==> config.mk <==
export PLATFORM = asap7
export DESIGN_NAME = ifetch_queue
export DESIGN_NICKNAME = d
export VERILOG_FILES = /design/src/rtl/ifetch_queue.sv
export SDC_FILE = /design/constraint.sdc
export NUM_CORES = 1
export LEC_CHECK = 0
export BUFFER_PORTS_ARGS = -buffer_cell BUFx4_ASAP7_75t_R
export CORE_ASPECT_RATIO = 1.2
export CORE_MARGIN = 1
export CORE_UTILIZATION = 45
export CORNER = TC
export CTS_BUF_LIST = BUFx2_ASAP7_75t_R BUFx4_ASAP7_75t_R BUFx8_ASAP7_75t_R
export DETAILED_ROUTE_END_ITERATION = 16
export PLACE_DENSITY = 0.65
export SYNTH_ARGS = -nofsm -noshare
export SYNTH_HDL_FRONTEND = slang
export SYNTH_SLANG_ARGS = --single-unit
==> constraint.sdc <==
# times in ps, capacitances in fF
create_clock -name clk -period 512 [get_ports clk]
set_clock_uncertainty 15 [all_clocks]
set_input_delay 102.4 -clock clk [delete_from_list [all_inputs] [get_ports clk]]
set_output_delay 102.4 -clock clk [all_outputs]
set_load 2 [all_outputs]
==> src/rtl/ifetch_queue.sv <==
// Instruction fetch queue: issues word-aligned fetches and buffers in-order responses for decode.
// Latency: response -> inst_valid 1 cycle (0 cycles when IFQ_BYPASS_EN is defined and the queue is empty).
// Backpressure: fetches are credit-limited so count+pending never exceeds DEPTH; decode stalls via inst_ready.
// Optional feature macro: IFQ_BYPASS_EN (empty-queue response bypass to decode).
module ifetch_queue #(
    parameter int unsigned DEPTH    = 4,
    parameter logic [31:0] RESET_PC = 32'h0000_0000
) (
    input  logic        clk,
    input  logic        reset,
    output logic        imem_req_valid,
    input  logic        imem_req_ready,
    output logic [31:0] imem_req_addr,
    input  logic        imem_rsp_valid,
    input  logic [31:0] imem_rsp_data,
    input  logic        redirect_valid,
    input  logic [31:0] redirect_pc,
    output logic        inst_valid,
    input  logic        inst_ready,
    output logic [31:0] instruction,
    output logic [31:0] inst_pc
);

    localparam int CW = $clog2(DEPTH + 1);
    localparam int PW = $clog2(DEPTH);
    localparam logic [CW:0] LIMIT = (CW + 1)'(DEPTH);

    logic [31:0]   fetch_pc_q, fetch_pc_d;
    logic [31:0]   rsp_pc_q,   rsp_pc_d;
    logic [CW-1:0] count_q,    count_d;
    logic [CW-1:0] pending_q,  pending_d;
    logic [CW-1:0] drop_q,     drop_d;
    logic [PW-1:0] wr_ptr_q,   wr_ptr_d;
    logic [PW-1:0] rd_ptr_q,   rd_ptr_d;

    logic [31:0] pc_mem  [DEPTH];
    logic [31:0] ins_mem [DEPTH];

    logic [CW:0] occupancy;
    logic        credit_ok;
    logic        req_fire;
    logic        rsp_keep;
    logic        rsp_drop;
    logic        fifo_has;
    logic        bypass_vld;
    logic        pop_fire;
    logic        fifo_pop;
    logic        fifo_push;
    logic        unused_ok;

    // Low address bits of a redirect target are discarded by alignment.
    assign unused_ok = ^redirect_pc[1:0];

    // Fetch issue, response classification and decode-side handshake.
    always_comb begin
        occupancy      = {1'b0, count_q} + {1'b0, pending_q};
        credit_ok      = occupancy < LIMIT;
        imem_req_valid = !reset && !redirect_valid && credit_ok;
        imem_req_addr  = fetch_pc_q;
        req_fire       = imem_req_valid && imem_req_ready;

        // Responses in a redirect cycle are always stale; drop_q counts older stale ones.
        rsp_keep = imem_rsp_valid && !reset && !redirect_valid && (drop_q == '0);
        rsp_drop = imem_rsp_valid && !reset && !redirect_valid && (drop_q != '0);
        fifo_has = (count_q != '0);

`ifdef IFQ_BYPASS_EN
        bypass_vld = rsp_keep && !fifo_has;
`else
        bypass_vld = 1'b0;
`endif

        inst_valid  = !reset && !redirect_valid && (fifo_has || bypass_vld);
        instruction = 32'h0;
        inst_pc     = 32'h0;
        if (inst_valid) begin
            instruction = fifo_has ? ins_mem[rd_ptr_q] : imem_rsp_data;
            inst_pc     = fifo_has ? pc_mem[rd_ptr_q]  : rsp_pc_q;
        end

        pop_fire  = inst_valid && inst_ready;
        fifo_pop  = pop_fire && fifo_has;
        // A bypassed word consumed in its arrival cycle never occupies a slot.
        fifo_push = rsp_keep && !(bypass_vld && inst_ready);
    end

    // Next-state: redirect flushes the queue and converts in-flight requests into drops.
    always_comb begin
        fetch_pc_d = fetch_pc_q;
        rsp_pc_d   = rsp_pc_q;
        count_d    = count_q;
        pending_d  = pending_q;
        drop_d     = drop_q;
        wr_ptr_d   = wr_ptr_q;
        rd_ptr_d   = rd_ptr_q;
        if (redirect_valid) begin
            fetch_pc_d = {redirect_pc[31:2], 2'b00};
            rsp_pc_d   = {redirect_pc[31:2], 2'b00};
            count_d    = '0;
            pending_d  = '0;
            wr_ptr_d   = '0;
            rd_ptr_d   = '0;
            drop_d     = drop_q + pending_q - CW'(imem_rsp_valid);
        end else begin
            if (req_fire) begin
                fetch_pc_d = fetch_pc_q + 32'd4;
            end
            if (rsp_keep) begin
                rsp_pc_d = rsp_pc_q + 32'd4;
            end
            pending_d = pending_q + CW'(req_fire) - CW'(rsp_keep);
            drop_d    = drop_q - CW'(rsp_drop);
            count_d   = count_q + CW'(fifo_push) - CW'(fifo_pop);
            if (fifo_push) begin
                wr_ptr_d = wr_ptr_q + PW'(1);
            end
            if (fifo_pop) begin
                rd_ptr_d = rd_ptr_q + PW'(1);
            end
        end
    end

    // Control state registers with asynchronous reset.
    always_ff @(posedge clk or posedge reset) begin
        if (reset) begin
            fetch_pc_q <= RESET_PC;
            rsp_pc_q   <= RESET_PC;
            count_q    <= '0;
            pending_q  <= '0;
            drop_q     <= '0;
            wr_ptr_q   <= '0;
            rd_ptr_q   <= '0;
        end else begin
            fetch_pc_q <= fetch_pc_d;
            rsp_pc_q   <= rsp_pc_d;
            count_q    <= count_d;
            pending_q  <= pending_d;
            drop_q     <= drop_d;
            wr_ptr_q   <= wr_ptr_d;
            rd_ptr_q   <= rd_ptr_d;
        end
    end

    // Queue storage; contents are only observed while count_q says they are valid.
    always_ff @(posedge clk) begin
        if (fifo_push && !reset) begin
            pc_mem[wr_ptr_q]  <= rsp_pc_q;
            ins_mem[wr_ptr_q] <= imem_rsp_data;
        end
    end

endmodule

==> results by group, run 1 <==
Synthesis
  – Synth top area share: 0.3098
  – Largest family of logic cells by synthesized area: compound AO/OA/AOI/OAI gates
  – Compound-gate portion of the synthesized area: 0.2591
  – Mapped cell area: roughly 230 µm²
  – Ranking of synthesized cells by area: DFFHQNx1 (31%), DFFASRHQNx1 (12%), NAND2x1 (9.0%), AO21x1 (7.6%), OA21x2 (7.6%)
  – XOR/XNOR Fraction of Synth Area: 0.01580
  – Seq/Total Area, Yosys: 0.4284
  – Largest area contributor in the synthesized netlist: DFFHQNx1
  – Post-synthesis cell type count: 35
  – Simple-gate share of the synthesized area: 0.2080
  – Post-synthesis adder-cell area fraction: 0.002624
  – Synth warnings: 1
  – Syn avg cell area: 0.1286 µm²
  – Yosys reg bits: about 320
  – Cell count after synthesis: between 1,500 and 2,000

Route
  – Post-Route WL: approximately 5000 µm
  – DR pass1 iterations: 4
  – Antenna-violating nets left: 0
  – M4 Routed Length: between 500 and 600 µm
  – M2 wire length: roughly 1900 µm
  – M3 wire length: around 2400 µm
  – DR WL/cell: ~2.3 µm
  – Vias per cell: about 7.5
  – DR DRC count: 0
  – Drt initial violations: roughly 320
  – Top routing layer in use: M5
  – Via count: ~16,000

Critical path
  – Crit end category: primary output
  – Critical Path AT: 378 ps
  – Worst path max stage delay: approximately 69 ps
  – Crit path depth: 6
  – Critical Path End: instruction[7]
  – Reg2reg start: rsp_pc_q[6]
  – Setup Crit Path Kind: register to primary output
  – CP max-delay cell: DFFASRHQNx1
  – R2r endpoint: rsp_pc_q[24]
  – Worst-path fanout max: between 50 and 60
  – R2R depth: 5
  – Critical path origin: rd_ptr_q[0]
  – CP delay by family, top: buffers and inverters
  – WP data required: around 390 ps
  – Worst path buffer plus inverter count: 3
  – Reg-to-reg slack, setup: between 100 and 150 ps
  – Startpoint Class: register
  – Cells along the critical path: BUFx6f -> BUFx10 -> NAND2x1 -> OA211x2 -> OA21x2 -> BUFx4

Placement
  – GP Congestion: between 0.5 and 0.6
  – Placed Area: between 200 and 300 µm²
  – HPWL Detailed: between 3000 and 4000 µm
  – PortBufs: 161
  – DP Cell Count: 2,120

Timing
  – Period utilization: 0.9680
  – Slew headroom: 0.4265
  – Tmin final: roughly 500 ps
  – Setup TNS: 0 ps
  – FMAX: between 2000 and 2500 MHz
  – RSZ-0062 raised after global routing: no
  – Max Slew Vio Count: 0
  – Least-Margin Pin Slew: between 150 and 200 ps
  – Count of final setup violators: 0
  – Final Hold Viols: 0

Finish
  – Share of layout cells above drive strength 1: 0.3534
  – Final #Nets: 2,052
  – Fillers: approximately 2,700
  – Area of the multi-input gates: approximately 110 µm²
  – Most frequent cells in the layout: DFFHQNx1 (248), NAND2x1 (241), AO21x1 (204)
  – Diode count: 0
  – Reg area: about 100 µm²
  – Area Growth Syn to Fin: 11.76%
  – Most common cell after layout, fill and taps aside: DFFHQNx1
  – Cell Count, Final, Fillers Out: ~2,200
  – Final instance area: ~260 µm²

Global route
  – GRT Overall Usage: 0.09760
  – GRT Residual Overflow: 0
  – Largest net degree at the start of global routing: between 70 and 80
  – Global-route wire length before repair: 7816 µm
  – Vias in the first global route: roughly 15,000

Die
  – Core ar.: ~520 µm²
  – Die height: roughly 27 µm
  – FP Rows: 92
  – Die ar.: 614.1 µm²
  – Initial Util: 0.4531
  – Die W: 22.79 µm
  – IO Count: about 170

Power
  – PD cells: approximately 8000 nW/µm²
  – Maximum vdd drop: 2865 µV
  – Lkg Pwr: around 250 nW

Clock network
  – Worst-skew pair later-pin latency: 84 ps
  – Max clock buf depth: 3
  – Post-CTS Resized: 0
  – CTS sink cnt: 321
  – Postcts setup bufs: 0
  – TritonCTS Buffers: between 40 and 50
  – CTS tree: done
  – Root buf cell: BUFx8
  – Hold Buf Count CTS: 0
  – Htree depth: 2
  – CTS clk-pin slew, worst paths: roughly 15 ps

Hold path
  – Hold crit path type: input pin to register
  – HP Start: redirect_valid

Job
  – Max-cap violations: 0

Status
  – Status: complete, no violations
logic make-up after synthesis:
family	Yosys count
AND/OR/NAND/NOR	540
adder cells (fa/ha/maj)	3
flip-flops	321
AO/OA/AOI/OAI	583
buffers and inverters	343
other	2
XOR/XNOR	23
cells in the mapped netlist (all sizes together):
cell       instances
AOI21             14
BUF              146
TIELO              1
OA21             174
DFFASRHQN         73
AO211              1
AND3               7
OAI22              1
OR2               21
AO32              26
OR3               36
NOR3               7
INV              197
AND4              12
NAND2            241
FA                 3
AO221             19
DFFHQN           248
AOI211             2
XOR2               5
AND2              93
AO21             204
XNOR2             18
NOR2              92
OR4               19
AND5               5
TIEHI              1
OR5                7
OAI21              2
OA211            131
AO22               9
through the flow:
stage | util | total power, mW | worst slack (ps) | hold WS [ps]
after global routing | 0.5064 | 2.131 | 0.5524 | 23.90
after global placement | 0.4864 | 1.445 | 71.18 | 38.25
after CTS | 0.5064 | 2.076 | 23.95 | 24.95
final | 0.5064 | 2.066 | 16.37 | 30.73
after floorplan | - | 1.376 | 61.83 | 37.06
after detailed placement | 0.4864 | 1.452 | 67.98 | 38.71
flip-flops by register name, summed over array words and instances, names as in the netlist:
signal and count:
ins_mem 128, pc_mem 120, imem_req_addr 30, rsp_pc_q 30, count_q 3, drop_q 3
pending_q 3, rd_ptr_q 2, wr_ptr_q 2
how the worst min path moves through the flow:
stage,endpoint,cells after the start,slack (ps)
after floorplan,pc_mem[0][6],1,37
after global placement,pc_mem[2][26],1,38
after detailed placement,pc_mem[2][7],1,39
after CTS,drop_q[1],2,25
after global routing,drop_q[1],2,24
final,drop_q[1],2,31
worst reg2reg max path, delay by kind of cell, from the launching register on:
kind,cells,stage delay (ps)
compound gates,1,21
flops,1,89
simple gates,4,263
layer usage:
| layer | GRT usage | vias to the layer above |
|---|---|---|
| M4 | 0.02982 | 124 |
| M6 | 0 | 0 |
| M2 | 0.2255 | 9056 |
| M5 | 0.01942 | 0 |
| M3 | 0.2011 | 940 |
| M1 | - | 6335 |
| M7 | 0 | - |
power breakdown:
group          internal, mW  switching (mW)  total [mW]
logic                 0.273           0.176       0.449
registers             0.884          0.0984       0.983
clock network         0.366           0.268       0.634
total                  1.52           0.542        2.07
layout make-up:
type	instances	share of cell area
Clock inverter	5	0.001230
Tap cell	184	0.02057
Inverter	197	0.03320
Sequential cell	321	0.3833
Timing Repair Buffer	192	0.07607
Multi-Input combinational cell	1149	0.4345
Clock buffer	65	0.03823
Tie cell	77	0.01291
Power figures use the tool's default switching activity.
==> run 2, diff against run 1 <==
Settings changed: REMOVE_ABC_BUFFERS set to 1, SKIP_LAST_GASP set to 1.
==> results by group, run 2 (synthesis gave the netlist of run 1 again) <==
Route
  – M3 wire length: 2421 µm (-1.1%)
  – DR WL/cell: 2.312 µm (+0.92%)
  – Drt initial violations: 394 (+22%)
  – M4 Routed Length: 507 µm (-1.4%)
  – Vias per cell: 7.505 (-0.12%)
  – DR DRC count: 0 (unchanged)
  – Antenna-violating nets left: 0 (unchanged)
  – Via count: 16,360 (-0.57%)
  – M2 wire length: 2007 µm (+4.0%)
  – Post-Route WL: 5041 µm (+0.46%)
  – DR pass1 iterations: 4 (unchanged)

Placement
  – PortBufs: 161 (unchanged)
  – Post-Place Worst Slack: 52.48 ps (-15.50 ps)
  – HPWL Detailed: 3157 µm (-2.1%)
  – GP Congestion: 0.5335 (-1.2%)

Critical path
  – Worst path max stage delay: 71 ps (+2 ps)
  – Critical Path AT: 372 ps (-7 ps)
  – WP data required: 395 ps (about the same)
  – Critical Path End: instruction[31]
  – CP max-delay cell: DFFASRHQNx1
  – R2R depth: 9 (+4)
  – Setup Crit Path Kind: register to primary output
  – Reg2reg start: drop_q[0]
  – Crit end category: primary output
  – Critical path origin: rd_ptr_q[0]
  – Startpoint Class: register
  – Reg-to-reg slack, setup: 102 ps (-2 ps)
  – R2r endpoint: pending_q[2]
  – Cells along the critical path: BUFx3 -> BUFx3 -> NAND2x1 -> OA211x2 -> OA21x2 -> BUFx4
  – Critical path's most frequent cell: BUFx3
  – Worst-path fanout max: 46 (-18%)

Die
  – Initial Util: 0.4531 (unchanged)
  – Die height: 26.95 µm (unchanged)
  – Die ar.: 614.1 µm² (unchanged)
  – Die W: 22.79 µm (unchanged)
  – FP Rows: 92 (unchanged)
  – IO Count: 168 (unchanged)
  – Core ar.: 515.1 µm² (unchanged)

Finish
  – Share of layout cells above drive strength 1: 0.3507 (-0.002738)
  – Largest Register: ins_mem
  – Fillers: 2,705 (+0.56%)
  – Diode count: 0 (unchanged)
  – Max reg flops: 128 (unchanged)
  – Largest regs: ins_mem x128, pc_mem x120
  – Final #Nets: 2,044 (-0.39%)
  – Most frequent cells in the layout: DFFHQNx1 (248), NAND2x1 (239), AO21x1 (204)
  – Area Growth Syn to Fin: 11.49%
  – Most common cell after layout, fill and taps aside: DFFHQNx1

Clock network
  – CTS tree: done
  – Root buf cell: BUFx8
  – CTS sink cnt: 321 (unchanged)
  – CTS clk-pin slew, worst paths: 15 ps (about the same)
  – Hold Buf Count CTS: 0 (unchanged)
  – TritonCTS Buffers: 40 (-2.4%)
  – Worst-skew pair later-pin latency: 84 ps (about the same)
  – Max clock buf depth: 3 (unchanged)
  – Htree depth: 2 (unchanged)

Timing
  – Slew headroom: 0.3080 (-0.1184)
  – Least-Margin Pin Slew: 221.4 ps (+37.89 ps)
  – Period utilization: 0.9553 (-0.01272)
  – RSZ-0062 raised after global routing: no
  – Count of final setup violators: 0 (unchanged)
  – Setup TNS: 0 ps (unchanged)
  – Tmin final: 489.1 ps (-6.515 ps)
  – Final Hold Viols: 0 (unchanged)
  – FMAX: 2045 MHz (+1.3%)
  – Max Slew Vio Count: 0 (unchanged)
  – Fin worst setup slack: 22.89 ps (+6.515 ps)

Global route
  – Largest net degree at the start of global routing: 129 (+82%)
  – GRT Overall Usage: 0.09749 (-0.0001133)
  – Global-route wire length before repair: 7823 µm (about the same)
  – GRT Residual Overflow: 0 (unchanged)
  – Vias in the first global route: 15,110 (-1.2%)

Hold path
  – HP Start: imem_rsp_data[3]
  – Hold crit path type: input pin to register

Job
  – Max-cap violations: 0 (unchanged)

Power
  – PD cells: 7844 nW/µm² (-0.95%)
  – Lkg Pwr: 248.4 nW (-0.16%)
  – Pint: 1.503 mW (-1.3%)
  – Maximum vdd drop: 3527 µV (+23%)
  – Net Sw Frac: 0.2634 (+0.001095)
  – Switching power of the nets: 0.5376 mW (-0.78%)
  – Clock share of power: 0.299 (-0.008)
  – Reg power frac: 0.481 (+0.005)
  – Comb pwr share: 0.220 (+0.003)

Status
  – Status: complete, no violations
run 2: cell count changes in the layout (fill, tap and decap cells not counted):
cell     before  now
BUFx3        20   12
BUFx8        51   48
NAND2x1     241  239
NAND2x2       0    2
BUFx10        1    2
BUFx24        0    1
BUFx6f       10    9
INVx1       194  195
INVx2         7    6
INVx3         0    1
INVx4         1    0
run 2: power by group through the flow:
| stage | Sequential (mW) | Clock, mW | Combinational [mW] |
|---|---|---|---|
| 2_1_floorplan | 0.996 | 0 | 0.374 |
| 3_5_place_dp | 1.00 | 0 | 0.448 |
| 5_1_grt | 0.989 | 0.643 | 0.472 |
| 6_report | 0.982 | 0.609 | 0.449 |
| 4_1_cts | 0.983 | 0.618 | 0.450 |
| 3_3_place_gp | 1.00 | 0 | 0.443 |
run 2: layout make-up:
type | instances | area [µm²] | share of cell area
Multi-Input combinational cell | 1149 | 113.4 | 0.4360
Sequential cell | 321 | 99.99 | 0.3843
Timing Repair Buffer | 185 | 19.64 | 0.07548
Clock buffer | 62 | 9.448 | 0.03631
Inverter | 197 | 8.661 | 0.03328
Tap cell | 184 | 5.365 | 0.02062
Tie cell | 77 | 3.368 | 0.01294
Clock inverter | 5 | 0.2916 | 0.001121
run 2: worst max-delay path, delay by kind of cell, from the launching register on:
kind	cells	cell delay [ps]
and+or+nand+nor	1	17
AOI/OAI and AO/OA	2	65
buffers and inverters	3	116
DFF	1	71
run 2: worst min path at each step:
stage                          to  slack [ps]  cells after the start
finish              ins_mem[0][3]          36                      2
global route        ins_mem[2][4]          29                      2
CTS                 ins_mem[0][3]          31                      2
detailed placement   pc_mem[2][7]          39                      1
global placement     pc_mem[2][7]          38                      1
floorplan           pc_mem[0][26]          37                      1
run 2: per-stage QoR:
stage	hold WS (ps)	util	cell area [µm²]	power (mW)	instances
2_1_floorplan	37.10	-	225.3	1.370	1744
3_3_place_gp	38.22	0.4859	250.3	1.445	2112
3_5_place_dp	38.77	0.4859	250.3	1.452	2112
4_1_cts	30.56	0.5048	260.0	2.050	2179
5_1_grt	29.26	0.5052	260.2	2.104	2180
6_report	35.93	0.5052	260.2	2.041	2180
run 2: metal layers:
metal	track usage	part of all wire	vias to the layer above
M4	0.02956	0.10	112
M6	0	0	0
M1	-	-	6317
M2	0.2321	0.40	9066
M7	0	0	-
M3	0.1965	0.48	866
M5	0.01780	0.021	0
run 2: what timing repair did:
item                       4_1_cts  5_1_grt
setup buffers                    0        1
setup endpoints to repair        0       16
resized for setup                0        2
